<file path="src/rtl/seq_stage_ctrl_pkg.sv">
// Shared types and constants for the sequential Y86-64 cycle sequencer.
// Provides: FSM state enum, processor status codes, icode constants,
// stage_en bit indices, and helpers for memory-class decode and stage enables.
package seq_ctrl_pkg;

    typedef enum logic [3:0] {
        S_IDLE,
        S_FETCH,
        S_DECODE,
        S_EXECUTE,
        S_MEMORY,
        S_MEM_WAIT,
        S_WRITEBACK,
        S_PCUPD,
        S_HALT
    } state_e;

    typedef enum logic [2:0] {
        STAT_AOK = 3'd1,
        STAT_HLT = 3'd2,
        STAT_ADR = 3'd3,
        STAT_INS = 3'd4
    } stat_e;

    localparam logic [3:0] IHALT   = 4'h0;
    localparam logic [3:0] IRMMOVQ = 4'h4;
    localparam logic [3:0] IMRMOVQ = 4'h5;
    localparam logic [3:0] ICALL   = 4'h8;
    localparam logic [3:0] IRET    = 4'h9;
    localparam logic [3:0] IPUSHQ  = 4'hA;
    localparam logic [3:0] IPOPQ   = 4'hB;

    // stage_en bit positions (LSB is fetch)
    localparam int EN_F  = 0;
    localparam int EN_D  = 1;
    localparam int EN_E  = 2;
    localparam int EN_M  = 3;
    localparam int EN_W  = 4;
    localparam int EN_PC = 5;

    function automatic logic is_mem_icode(input logic [3:0] ic);
        return (ic == IRMMOVQ) || (ic == IMRMOVQ) || (ic == ICALL) ||
               (ic == IRET)    || (ic == IPUSHQ)  || (ic == IPOPQ);
    endfunction

    // One-hot stage enable driven while the FSM sits in state s.
    function automatic logic [5:0] stage_en_of(input state_e s);
        logic [5:0] en;
        en = '0;
        case (s)
            S_FETCH:     en[EN_F]  = 1'b1;
            S_DECODE:    en[EN_D]  = 1'b1;
            S_EXECUTE:   en[EN_E]  = 1'b1;
            S_MEMORY,
            S_MEM_WAIT:  en[EN_M]  = 1'b1;
            S_WRITEBACK: en[EN_W]  = 1'b1;
            S_PCUPD:     en[EN_PC] = 1'b1;
            default:     en        = '0;
        endcase
        return en;
    endfunction

endpackage

</file>
<file path="src/rtl/seq_stage_ctrl_if.sv">
// Control/handshake bundle between the cycle sequencer and the Y86-64 datapath.
// master: sequencer side (drives stage_en, mem_req, pc, stat, busy, halted, instr_count).
// slave:  datapath/memory side (drives start, icode, instr_valid, errors, new_pc, mem_ack).
interface seq_stage_ctrl_if;
    logic        start;
    logic [3:0]  icode;
    logic        instr_valid;
    logic        imem_error;
    logic [63:0] new_pc;
    logic        mem_ack;
    logic        dmem_error;
    logic [5:0]  stage_en;
    logic        mem_req;
    logic [63:0] pc;
    logic [2:0]  stat;
    logic        busy;
    logic        halted;
    logic [63:0] instr_count;

    modport master (
        input  start, icode, instr_valid, imem_error, new_pc, mem_ack, dmem_error,
        output stage_en, mem_req, pc, stat, busy, halted, instr_count
    );

    modport slave (
        output start, icode, instr_valid, imem_error, new_pc, mem_ack, dmem_error,
        input  stage_en, mem_req, pc, stat, busy, halted, instr_count
    );
endinterface

</file>
<file path="src/rtl/seq_stage_ctrl_mem_wait_timer.sv">
// Counts cycles spent waiting for a data-memory ack; flags the last allowed cycle.
// Ports: clk, reset (sync, active-high), clr_i (return to 0), en_i (count), timeout_o.
// timeout_o is high in the MEM_TIMEOUT-th wait cycle (count == MEM_TIMEOUT-1).
module mem_wait_timer #(
    parameter int MEM_TIMEOUT = 16
) (
    input  logic clk,
    input  logic reset,
    input  logic clr_i,
    input  logic en_i,
    output logic timeout_o
);
    logic [15:0] cnt_q;
    logic [15:0] cnt_d;

    always_comb begin
        cnt_d = cnt_q;
        if (clr_i)
            cnt_d = '0;
        else if (en_i)
            cnt_d = cnt_q + 16'd1;
    end

    always_ff @(posedge clk) begin
        if (reset)
            cnt_q <= '0;
        else
            cnt_q <= cnt_d;
    end

    assign timeout_o = en_i && (cnt_q == 16'(MEM_TIMEOUT - 1));
endmodule

</file>
<file path="src/rtl/seq_stage_ctrl.sv">
// Cycle sequencer for the sequential Y86-64 core: walks F,D,E,M,W,PC, owns the PC,
// tracks stat and freezes on any non-AOK status. Ports: clk, reset (sync, active-high),
// bus (seq_stage_ctrl_if.master). Optional macro INSTR_COUNT_EN enables instr_count.
module seq_stage_ctrl
    import seq_ctrl_pkg::*;
#(
    parameter logic [63:0] RESET_PC    = 64'h0,
    parameter int          MEM_TIMEOUT = 16
) (
    input  logic              clk,
    input  logic              reset,
    seq_stage_ctrl_if.master  bus
);
    state_e      state_q, state_d;
    stat_e       stat_q, stat_d;
    logic [3:0]  icode_q;
    logic [63:0] pc_q;
    logic [5:0]  stage_en_q;
    logic        mem_req_q, mem_req_d;
    logic        busy_q, halted_q;
    logic        timeout;

    mem_wait_timer #(.MEM_TIMEOUT(MEM_TIMEOUT)) u_timer (
        .clk       (clk),
        .reset     (reset),
        .clr_i     (state_q != S_MEM_WAIT),
        .en_i      (state_q == S_MEM_WAIT),
        .timeout_o (timeout)
    );

    always_comb begin
        state_d = state_q;
        stat_d  = stat_q;
        case (state_q)
            S_IDLE:
                if (bus.start) state_d = S_FETCH;
            S_FETCH: begin
                if (bus.imem_error) begin
                    state_d = S_HALT;
                    stat_d  = STAT_ADR;
                end else if (!bus.instr_valid) begin
                    state_d = S_HALT;
                    stat_d  = STAT_INS;
                end else if (bus.icode == IHALT) begin
                    state_d = S_HALT;
                    stat_d  = STAT_HLT;
                end else begin
                    state_d = S_DECODE;
                end
            end
            S_DECODE:  state_d = S_EXECUTE;
            S_EXECUTE: state_d = S_MEMORY;
            S_MEMORY: begin
                if (!is_mem_icode(icode_q)) begin
                    state_d = S_WRITEBACK;
                end else if (bus.mem_ack) begin
                    if (bus.dmem_error) begin
                        state_d = S_HALT;
                        stat_d  = STAT_ADR;
                    end else begin
                        state_d = S_WRITEBACK;
                    end
                end else begin
                    state_d = S_MEM_WAIT;
                end
            end
            S_MEM_WAIT: begin
                // An ack in the final allowed cycle still completes the access.
                if (bus.mem_ack) begin
                    if (bus.dmem_error) begin
                        state_d = S_HALT;
                        stat_d  = STAT_ADR;
                    end else begin
                        state_d = S_WRITEBACK;
                    end
                end else if (timeout) begin
                    state_d = S_HALT;
                    stat_d  = STAT_ADR;
                end
            end
            S_WRITEBACK: state_d = S_PCUPD;
            S_PCUPD:     state_d = S_FETCH;
            S_HALT:      state_d = S_HALT;
            default:     state_d = S_IDLE;
        endcase

        // Only EXECUTE leads into MEMORY, so icode_q already holds this instruction.
        mem_req_d = ((state_d == S_MEMORY) && is_mem_icode(icode_q)) ||
                    (state_d == S_MEM_WAIT);
    end

    // Outputs are registered from the next state so they line up with state_q.
    always_ff @(posedge clk) begin
        if (reset) begin
            state_q    <= S_IDLE;
            stat_q     <= STAT_AOK;
            icode_q    <= '0;
            pc_q       <= RESET_PC;
            stage_en_q <= '0;
            mem_req_q  <= 1'b0;
            busy_q     <= 1'b0;
            halted_q   <= 1'b0;
        end else begin
            state_q    <= state_d;
            stat_q     <= stat_d;
            stage_en_q <= stage_en_of(state_d);
            mem_req_q  <= mem_req_d;
            busy_q     <= (state_d != S_IDLE) && (state_d != S_HALT);
            halted_q   <= (state_d == S_HALT);
            if (state_q == S_FETCH)
                icode_q <= bus.icode;
            if (state_q == S_PCUPD)
                pc_q <= bus.new_pc;
        end
    end

`ifdef INSTR_COUNT_EN
    logic [63:0] icount_q;

    // PCUPD always exits to FETCH, so every PCUPD cycle retires one instruction.
    always_ff @(posedge clk) begin
        if (reset)
            icount_q <= '0;
        else if (state_q == S_PCUPD)
            icount_q <= icount_q + 64'd1;
    end

    assign bus.instr_count = icount_q;
`else
    assign bus.instr_count = '0;
`endif

    assign bus.stage_en = stage_en_q;
    assign bus.mem_req  = mem_req_q;
    assign bus.pc       = pc_q;
    assign bus.stat     = stat_q;
    assign bus.busy     = busy_q;
    assign bus.halted   = halted_q;

endmodule

</file>
<file path="src/flat_wrapper.sv">
// flat-port wrapper written by rule: the top's interface ports become plain ports
module seq_stage_ctrl_flat import seq_ctrl_pkg::*;
#(
    parameter logic [63:0] RESET_PC    = 64'h0,
    parameter int          MEM_TIMEOUT = 16
)
  (clk, reset, bus_start, bus_icode, bus_instr_valid, bus_imem_error, bus_new_pc, bus_mem_ack, bus_dmem_error, bus_stage_en, bus_mem_req, bus_pc, bus_stat, bus_busy, bus_halted, bus_instr_count);
  seq_stage_ctrl_if bus_i ();
  input  logic clk;
  input  logic reset;
  input wire logic [$bits(bus_i.start)-1:0] bus_start;
  input wire logic [$bits(bus_i.icode)-1:0] bus_icode;
  input wire logic [$bits(bus_i.instr_valid)-1:0] bus_instr_valid;
  input wire logic [$bits(bus_i.imem_error)-1:0] bus_imem_error;
  input wire logic [$bits(bus_i.new_pc)-1:0] bus_new_pc;
  input wire logic [$bits(bus_i.mem_ack)-1:0] bus_mem_ack;
  input wire logic [$bits(bus_i.dmem_error)-1:0] bus_dmem_error;
  output wire logic [$bits(bus_i.stage_en)-1:0] bus_stage_en;
  output wire logic [$bits(bus_i.mem_req)-1:0] bus_mem_req;
  output wire logic [$bits(bus_i.pc)-1:0] bus_pc;
  output wire logic [$bits(bus_i.stat)-1:0] bus_stat;
  output wire logic [$bits(bus_i.busy)-1:0] bus_busy;
  output wire logic [$bits(bus_i.halted)-1:0] bus_halted;
  output wire logic [$bits(bus_i.instr_count)-1:0] bus_instr_count;
  assign bus_i.start = bus_start;
  assign bus_i.icode = bus_icode;
  assign bus_i.instr_valid = bus_instr_valid;
  assign bus_i.imem_error = bus_imem_error;
  assign bus_i.new_pc = bus_new_pc;
  assign bus_i.mem_ack = bus_mem_ack;
  assign bus_i.dmem_error = bus_dmem_error;
  assign bus_stage_en = bus_i.stage_en;
  assign bus_mem_req = bus_i.mem_req;
  assign bus_pc = bus_i.pc;
  assign bus_stat = bus_i.stat;
  assign bus_busy = bus_i.busy;
  assign bus_halted = bus_i.halted;
  assign bus_instr_count = bus_i.instr_count;
  seq_stage_ctrl #(.RESET_PC(RESET_PC), .MEM_TIMEOUT(MEM_TIMEOUT)) u_core (.clk(clk), .reset(reset), .bus(bus_i));
endmodule
</file>
<file path="config.mk">
export PLATFORM = ihp-sg13g2
export DESIGN_NAME = seq_stage_ctrl_flat
export DESIGN_NICKNAME = d
export VERILOG_FILES = /design/src/rtl/seq_stage_ctrl_pkg.sv /design/src/rtl/seq_stage_ctrl_if.sv /design/src/rtl/seq_stage_ctrl_mem_wait_timer.sv /design/src/rtl/seq_stage_ctrl.sv /design/src/flat_wrapper.sv
export SDC_FILE = /design/constraint.sdc
export NUM_CORES = 1
export LEC_CHECK = 0
export BUFFER_PORTS_ARGS = -buffer_cell sg13g2_buf_4
export CAP_MARGIN = 20
export CORE_MARGIN = 20
export CORE_UTILIZATION = 53
export CTS_CLUSTER_SIZE = 6
export DETAILED_ROUTE_END_ITERATION = 7
export PLACE_DENSITY = 0.87
export SYNTH_ARGS = -nofsm -noshare
export SYNTH_HDL_FRONTEND = slang
export SYNTH_SLANG_ARGS = --single-unit
</file>
<file path="constraint.sdc">
create_clock -name clk -period 2.11 [get_ports clk]
set_input_delay 0.422 -clock clk [delete_from_list [all_inputs] [get_ports clk]]
set_output_delay 0.422 -clock clk [all_outputs]
set_load 0.02 [all_outputs]
</file>
==> impl_metrics.csv, run 1 <==
group,metric,value,unit
final_layout,layout.cells.non_filler,835,
setup_path,crit_chain,"buf_1, and3_1, buf_2, buf_1, buf_1, nand2_1, a21oi_1",
die,core,15900,sq um
drt,via_per_inst,4.96,
drt,vias,4140,
global_routing,grt_max_degree,17,
clock_network,cts_tree,"built",
sta,max_freq,688,MHz
clock_network,path_clk_slew,0.04,ns
global_routing,antenna_found_initial,0,
setup_path,cp_max_fo,8,
clock_network,clock-sinks,98,
sta,fanout_violations,1,
yosys,avgSynthCellArea,15.8,sq um
worst_hold_path,worst_hold_path_type,"in2reg",
setup_path,endpoint_kind,"flop",
sta,hold_viol,0,
die,die_y,167,um
setup_path,arrival,1.66,ns
global_routing,gr-total-overflow,0,
drt,drtPass1Iterations,5,
final_layout,final_cell_mix,"buf_4 (151), nand2_1 (146), dfrbpq_1 (98), tiehi (98), a21oi_1 (77)",
sta,timing.final.crit_period,1.45,ns
die,start_util,0.543,
setup_path,worstSetupPathType,"reg2reg",
place,hpwlAfterDp,16.7,mm
drt,metal3_length,8.85,mm
sta,report.final.slew_viol_count,0,
final_layout,area_delta_synth_final,39.3,%
sta,setup_viol,0,
drt,wl_metal4,538,um
sta,worst_pin_slew,0.342,ns
yosys,ys_ff_latch,98,
final_layout,multi_input_area,3020,sq um
final_layout,layout_commonest_cell,"buf_4",
setup_path,timing.critical_path.slowest_cell_delay,0.27,ns
drt,drtIter0Drc,230,
setup_path,rrSetupSlack,0.66,ns
clock_network,cts_resized,0,
clock_network,cts_inserted_buffers,17,
clock_network,postCtsHoldBufs,0,
drt,wl_metal2,10.5,mm
place,gp_congestion,0.618,
sta,rsz0062_at_grt,"false",
die,die_w,167,um
yosys,netlist_instances,546,
sta,finalSetupTns,0,ns
pwr,leakagePower,320,nW
drt,route.detailed.drc,0,
sta,finalClockSkew,0.00577,ns
clock_network,cts-htree-levels,4,
yosys,ys_warn_count,1,
clock_network,cts_buffer_depth,2,
clock_network,cts_root_buf,"buf_4",
final_layout,nFillCells,705,
die,dieArea,28000,sq um
final_layout,regArea,4800,sq um
drt,detail_route.wl_per_cell,23.8,um
die,row_count,33,
drt,ant_nets,0,
run_status,outcome,"finished, violations left",
job,max_cap_viol_count,0,
yosys,synth_top_flop_cell,"dfrbpq_1",
global_routing,grt_pass1_vias,4301,
place,numPortBuffers,150,
sta,relSlewSlack,0.864,
place,placed_cells,804,
run_status,violations,"fanout limit",
global_routing,grt_pass1_wl,30.4,mm
yosys,netlist_area,8610,sq um
setup_path,crit_path_start_kind,"flop",
yosys,synth.distinct_cells,32,
global_routing,grt_util_all_layers,0.0974,
setup_path,critPathRequiredTime,2.32,ns
clock_network,cts_setup_buffers,0,
pwr,ir_drop,8.46,mV
final_layout,nets,898,
die,num_tap_cells,0,
setup_path,cp_common_cell,"buf_1",
sta,period_share,0.688,
die,ios,215,
yosys,ys_seq_area_frac,0.558,
clock_network,clk_latency,0.34,ns
pwr,p_per_area,384,nW/um^2
final_layout,diodes,0,
final_layout,post_route_cells_drive_above_1_share,0.205,
drt,routed_wl,19.9,mm
setup_path,crit_slowest_cell,"and3_1",
-- power breakdown --
group / internal, mW / switching (mW)
clock network: 0.593 / 0.473
logic: 0.339 / 0.468
registers: 2.68 / 0.0477
total: 3.61 / 0.989
-- synthesized netlist by cell type, types with 7 or more instances --
cell type / instances / area [sq um]
buf_1: 76 / 552
nand3_1: 10 / 90.7
dfrbpq_1: 98 / 4800
nor2_1: 26 / 189
buf_2: 16 / 145
inv_1: 8 / 43.5
a21oi_1: 77 / 699
nand4_1: 7 / 76.2
xor2_1: 9 / 131
nand2b_1: 7 / 63.5
o21ai_1: 10 / 90.7
nor4_1: 8 / 87.1
nand2_1: 146 / 1060
-- registers in the layout, summed over array words and instances, names as in the netlist --
| signal | flops |
|---|---|
| u_core.bus.pc | 64 |
| u_core.u_timer.cnt_q | 16 |
| u_core.bus.stage_en | 6 |
| u_core.state_q | 4 |
| u_core.bus.stat | 3 |
| u_core.icode_q | 3 |
| u_core.bus.busy | 1 |
| u_core.bus.mem_req | 1 |
-- metrics by stage --
stage	util	cell area, sq um	power, mW	worst slack (ns)	hold slack, ns
6_report	0.756	12000	4.60	0.657	0.238
5_1_grt	0.756	12000	4.78	0.522	0.207
4_1_cts	0.756	12000	4.61	0.670	0.222
3_5_place_dp	0.726	11500	3.54	0.685	0.293
3_3_place_gp	0.726	11500	3.52	0.755	0.285
2_1_floorplan	-	9770	3.29	0.897	0.276
-- cells by family after synthesis --
group                     synth area share
and+or+nand+nor                      0.219
buffers and inverters               0.0904
DFF                                  0.558
AOI/OAI and AO/OA                    0.104
xor gates and xnor gates            0.0253
other                              0.00169
muxes                              0.00211
-- cell type report --
type / instances / share of cell area
clock buffers: 17 / 0.0327
clock inverters: 14 / 0.00635
inverters: 8 / 0.00363
multi-input cells: 344 / 0.252
flip-flops and latches: 98 / 0.400
tie cells: 162 / 0.0980
repair buffers: 192 / 0.207
-- worst paths after layout --
kind,to,start,depth (start not counted)
worst max-delay path,u_core.bus.pc[4]$_SDFFE_PP0P_,u_core.state_q[0]$_SDFF_PP0_,7
worst min-delay path,u_core.bus.pc[25]$_SDFFE_PP0P_,reset,2
worst max register to register,u_core.bus.pc[4]$_SDFFE_PP0P_,u_core.state_q[0]$_SDFF_PP0_,7
worst min register to register,u_core.bus.pc[52]$_SDFFE_PP0P_,u_core.bus.pc[52]$_SDFFE_PP0P_,2
-- routing by layer --
metal / share of wire / GRT usage / up-vias
Metal1: - / - / 2213
Metal2: 0.53 / 0.251 / 1842
Metal3: 0.45 / 0.150 / 85
Metal4: 0.027 / 0 / 0
Metal5: 0 / 0 / -
-- worst max-delay path, delay by kind of cell (launching register included) --
| kind | cells | cell delay [ns] |
|---|---|---|
| AOI/OAI and AO/OA | 1 | 0.09 |
| buffers and inverters | 4 | 0.68 |
| and+or+nand+nor | 2 | 0.36 |
| DFF | 1 | 0.20 |
Power figures use the tool's default switching activity.
==> run 2, diff against run 1 <==
- CORE_UTILIZATION: 53 -> 45
- PLACE_DENSITY: 0.87 -> 0.79
- clock period: 2.11 -> 1.25 ns (I/O delays scaled with it)
==> run 2 against run 1 <==
Against the previous run:
- the run still ends with fanout limit unresolved
- sequential share of layout area shrank 0.90 points
- sequential cell count is the same
- final area grew 2.5%
- critical path type unchanged
- global-route usage shrank 1.1 points
- largest cell class unchanged
- routed wire length grew 2.2%
- sequential power grew 70%
==> impl_metrics.csv, run 2 (synthesized netlist as in run 1, its figures left out) <==
group,metric,value,unit
final_layout,largest_register_ffs,64,
clock_network,cts_inserted_buffers,17,
pwr,clkPwrFrac,0.226,
die,row_count,35,
final_layout,post_route_cells_drive_above_1_share,0.221,
clock_network,cts_buffer_depth,2,
clock_network,path_clk_slew,0.04,ns
drt,via_per_inst,4.91,
global_routing,grt_pass1_vias,4466,
run_status,violations,"fanout limit",
pwr,pwr-share-comb,0.183,
sta,period_share,0.959,
pwr,power_switching,1.70,mW
final_layout,nFillCells,895,
setup_path,critPathRequiredTime,1.45,ns
sta,timing.final.crit_period,1.20,ns
setup_path,crit_path_start_kind,"flop",
pwr,ir_drop,19.7,mV
drt,ant_nets,0,
pwr,p_int,6.18,mW
drt,route.detailed.drc,0,
sta,fanout_violations,1,
drt,metal3_length,9.30,mm
global_routing,grt_util_all_layers,0.0860,
die,core,18200,sq um
pwr,switching_share,0.216,
drt,vias,4244,
drt,drtIter0Drc,189,
sta,worst_pin_slew,0.293,ns
pwr,total_power,7.87,mW
die,ios,215,
setup_path,cp_max_fo,3,
setup_path,worstSetupPathType,"reg2reg",
drt,routed_wl,20.3,mm
clock_network,cts-htree-levels,4,
clock_network,clk_latency,0.33,ns
setup_path,arrival,1.40,ns
place,place_area,11700,sq um
drt,drtPass1Iterations,4,
drt,detail_route.wl_per_cell,23.5,um
clock_network,cts_tree,"built",
run_status,outcome,"finished, violations left",
place,gp_congestion,0.622,
job,max_cap_viol_count,0,
sta,report.final.slew_viol_count,0,
sta,setup_viol,0,
final_layout,area_delta_synth_final,42.7,%
setup_path,endpoint_kind,"flop",
pwr,p_per_area,641,nW/um^2
global_routing,grt_pass1_wl,30.5,mm
global_routing,antenna_found_initial,0,
pwr,seqPwrFrac,0.590,
final_layout,final_cell_mix,"buf_4 (153), nand2_1 (146), tiehi (98)",
worst_hold_path,worst_hold_path_type,"in2reg",
pwr,leakagePower,449,nW
die,die_y,178,um
place,numPortBuffers,150,
final_layout,diodes,0,
global_routing,grt_max_degree,17,
final_layout,layout_commonest_cell,"buf_4",
die,die_w,178,um
die,dieArea,31800,sq um
drt,wl_metal2,10.5,mm
clock_network,clock-sinks,98,
drt,wl_metal4,496,um
sta,finalClockSkew,0.00497,ns
final_layout,final_area,12300,sq um
global_routing,gr-total-overflow,0,
sta,finalSetupTns,0,ns
clock_network,cts_root_buf,"buf_4",
sta,hold_viol,0,
final_layout,nets,928,
die,num_tap_cells,0,
place,hpwlAfterDp,17.1,mm
sta,max_freq,834,MHz
die,start_util,0.472,
sta,relSlewSlack,0.883,
run 2: changes by cell type in the layout (fill, tap and decap cells not counted), sizes merged:
cell	change
buf	+30
run 2: per-stage QoR:
| stage | worst slack, ns | util | hold slack [ns] | instances |
|---|---|---|---|---|
| 6_report | 0.0510 | 0.674 | 0.0888 | 865 |
| 3_3_place_gp | 0.0615 | 0.644 | 0.288 | 826 |
| 2_1_floorplan | 0.161 | - | 0.276 | 706 |
| 3_5_place_dp | -0.0130 | 0.644 | 0.292 | 826 |
| 5_1_grt | -0.0164 | 0.674 | 0.0533 | 865 |
| 4_1_cts | 0.00794 | 0.670 | 0.0717 | 857 |
run 2: area by class of cell:
cell class                      count  area [sq um]  area share
Multi-Input combinational cell    344          3020       0.246
Clock buffer                       17           392      0.0319
Sequential cell                    98          4810       0.391
Timing Repair Buffer              222          2770       0.225
Inverter                            8          43.5     0.00354
Tie cell                          162          1180      0.0957
Clock inverter                     14          76.2     0.00620
run 2: worst paths after layout:
path                                              from                                    end  slack [ns]  depth (start not counted)
hold / removal                          bus_new_pc[41]         u_core.bus.pc[41]$_SDFFE_PP0P_        0.09                          3
setup reg to reg  u_core.u_timer.cnt_q[3]$_SDFFE_PP0P_  u_core.u_timer.cnt_q[15]$_SDFFE_PP0P_        0.05                          6
setup / recovery  u_core.u_timer.cnt_q[3]$_SDFFE_PP0P_  u_core.u_timer.cnt_q[15]$_SDFFE_PP0P_        0.05                          6
hold reg to reg         u_core.bus.pc[31]$_SDFFE_PP0P_         u_core.bus.pc[31]$_SDFFE_PP0P_        0.30                          2
run 2: repair_timing:
item                       in CTS  in global routing
hold endpoints to repair        0                  0
setup endpoints to repair       8                 58
hold buffers                    0                  0
pin swaps                       1                  4
resized for setup               1                  6
setup buffers                   0                  8
run 2: routing by layer:
layer / vias to the layer above / share of wire / GRT usage
Metal4: 4 / 0.024 / 0
Metal1: 2280 / - / -
Metal5: - / 0.00044 / 0
Metal2: 1851 / 0.52 / 0.212
Metal3: 109 / 0.46 / 0.140
run 2: worst max-delay path, stage by stage, from the launching register on:
cell and delay [ns]:
dfrbpq_1 0.21, nand4_1 0.13, buf_2 0.11, nor4_2 0.20, nand4_1 0.21, xor2_1 0.14, nor2_1 0.07
run 2: power groups by stage:
stage	clock network, mW	registers, mW	logic (mW)
CTS	1.84	4.63	1.39
global placement	0	4.67	1.36
finish	1.78	4.65	1.44
floorplan	0	4.70	0.860
detailed placement	0	4.68	1.37
global route	1.96	4.66	1.58
==> run 3, diff against run 2 <==
- CORE_MARGIN: 20 -> 24
- CORE_UTILIZATION: 45 -> 24
- PLACE_DENSITY: 0.79 -> unset
==> run 3 against run 2 <==
Against the previous run:
- the run still ends with fanout limit unresolved
- first-iteration DRC count decreased by 30%
- core utilization decreased by 31 points
- clock-buffer cell count unchanged
- final area increased by 3.1%
- power increased by 15%
- setup slack improved by 0.022 ns
- clock power increased by 65%
- worst hold slack improved by 0.024 ns
- sequential cell count unchanged
- critical endpoint is now u_core.state_q[2]$_SDFF_PP0_
- largest cell class unchanged
- highest routed layer is now Metal4
==> impl_metrics.csv, run 3 (synthesized netlist as in run 1, its figures left out) <==
group,metric,value,unit
clock_network,clock-sinks,98,
global_routing,metal2_usage,0.127,
clock_network,clk_latency,0.31,ns
clock_network,cts-htree-levels,4,
worst_hold_path,hp-start,"bus_new_pc[10]",
setup_path,startpoint,"u_core.u_timer.cnt_q[4]$_SDFFE_PP0P_",
sta,finalSetupTns,0,ns
sta,hold_slack,0.113,ns
die,die_y,237,um
die,row_count,49,
setup_path,r2r_start,"u_core.u_timer.cnt_q[4]$_SDFFE_PP0P_",
clock_network,cts_tree,"built",
worst_hold_path,min_delay_path_depth,3,
global_routing,gr-usage-metal4,0,
global_routing,grt_util_all_layers,0.0526,
job,max_cap_viol_count,0,
drt,drtPass1Iterations,4,
drt,via_per_inst,4.74,
drt,drtIter0Drc,133,
die,ios,215,
sta,fanout_violations,1,
sta,max_freq,849,MHz
die,num_tap_cells,0,
sta,finalClockSkew,0.00987,ns
final_layout,diodes,0,
clock_network,cts_inserted_buffers,17,
sta,report.final.slew_viol_count,0,
place,preCtsSetupSlack,0.0114,ns
global_routing,grt_pass1_wl,32.5,mm
setup_path,arrival,1.37,ns
global_routing,grt_pass1_vias,4474,
run_status,violations,"fanout limit",
sta,timing.final.crit_period,1.18,ns
die,die_w,237,um
final_layout,post_route_cells_drive_above_1_share,0.220,
global_routing,grt_max_degree,17,
place,gp_congestion,0.586,
pwr,leakagePower,1470,nW
clock_network,cts_buffer_depth,2,
sta,relSlewSlack,0.887,
setup_path,worstSetupPathType,"reg2reg",
pwr,ir_drop,9.63,mV
setup_path,rrSetupSlack,0.07,ns
place,numPortBuffers,150,
setup_path,endpoint_kind,"flop",
drt,routed_wl,22.2,mm
global_routing,grt.busiest_layer,"Metal2",
global_routing,gr-total-overflow,0,
global_routing,antenna_found_initial,0,
setup_path,crit_path_start_kind,"flop",
sta,rsz0062_at_grt,"false",
final_layout,layout_commonest_cell,"buf_4",
final_layout,final_cell_mix,"buf_4 (153), nand2_1 (146), tiehi (98)",
worst_hold_path,worst_hold_path_type,"in2reg",
final_layout,fin_util,0.362,
final_layout,area_delta_synth_final,47.1,%
sta,period_share,0.942,
die,dieArea,56400,sq um
worst_hold_path,hold_end,"u_core.bus.pc[10]$_SDFFE_PP0P_",
sta,worst_pin_slew,0.284,ns
sta,hold_viol,0,
sta,fin_ws,0.0728,ns
global_routing,metal3_usage,0.0875,
clock_network,path_clk_slew,0.03,ns
drt,vias,4100,
run_status,outcome,"finished, violations left",
die,start_util,0.246,
drt,detail_route.wl_per_cell,25.7,um
setup_path,rr_endpoint,"u_core.state_q[2]$_SDFF_PP0_",
pwr,p_per_area,716,nW/um^2
setup_path,cp_max_fo,4,
final_layout,largest_register_ffs,64,
die,core,35000,sq um
setup_path,critPathRequiredTime,1.44,ns
final_layout,nets,928,
drt,ant_nets,0,
clock_network,cts_root_buf,"buf_8",
sta,setup_viol,0,
setup_path,rr_worst_depth,7,
place,hpwlAfterDp,18.5,mm
drt,route.detailed.drc,0,
## run 3: changes by cell type in the layout (fill, tap and decap cells not counted)
cell     before  now
buf_16        0   16
nor2b_2       1    2
nor2b_1       5    4
buf_1        55   57
buf_8        18    4
buf_2        13    9
## run 3: per-stage QoR
stage | cells | total power [mW] | instance area (sq um)
after global placement | 826 | 6.09 | 11800
after detailed placement | 826 | 6.10 | 11800
after floorplan | 706 | 5.56 | 9770
after global routing | 865 | 9.47 | 12700
after CTS | 859 | 9.10 | 12600
final | 865 | 9.07 | 12700
## run 3: how the worst max path moves through the flow
stage                     slack, ns                               endpoint  depth (start not counted)
after global routing           0.01        u_core.bus.stat[0]$_SDFFE_PP1P_                          7
after detailed placement       0.01   u_core.u_timer.cnt_q[2]$_SDFFE_PP0P_                          5
final                          0.07           u_core.state_q[2]$_SDFF_PP0_                          7
after CTS                     0.006         u_core.bus.pc[29]$_SDFFE_PP0P_                          6
after global placement        0.009   u_core.u_timer.cnt_q[2]$_SDFFE_PP0P_                          5
after floorplan                0.16  u_core.u_timer.cnt_q[15]$_SDFFE_PP0P_                          5
## run 3: routing by layer
layer | vias up | wire length [um]
Metal1 | 2276 | -
Metal2 | 1794 | 12000
Metal3 | 30 | 10100
Metal4 | 0 | 102
Metal5 | - | 0
## run 3: area by class of cell
type | instances | area (sq um)
Multi-Input combinational cell | 344 | 3020
Fill cell | 2270 | 22400
Tie cell | 162 | 1180
Inverter | 8 | 43.5
Clock buffer | 17 | 749
Sequential cell | 98 | 4810
Timing Repair Buffer | 222 | 2790
Clock inverter | 14 | 76.2
## run 3: worst max-delay path: stages (launching register included)
cell      delay (ns)
dfrbpq_1        0.20
nor4_1          0.22
nand4_1         0.14
buf_2           0.12
buf_1           0.07
and2_1          0.07
or3_1           0.16
and2_1          0.09
## run 3: where the power goes
| group | internal, mW | switching [mW] |
|---|---|---|
| Combinational | 0.670 | 0.796 |
| Sequential | 4.54 | 0.120 |
| Clock | 1.95 | 0.988 |
| Total | 7.16 | 1.90 |
## run 3: what timing repair did
action / in CTS / in global routing
setup buffers: 2 / 6
endpoints found under the setup margin: 1 / 80
hold buffers: 0 / 0
pin swaps: 1 / 2
resized for setup: 0 / 10
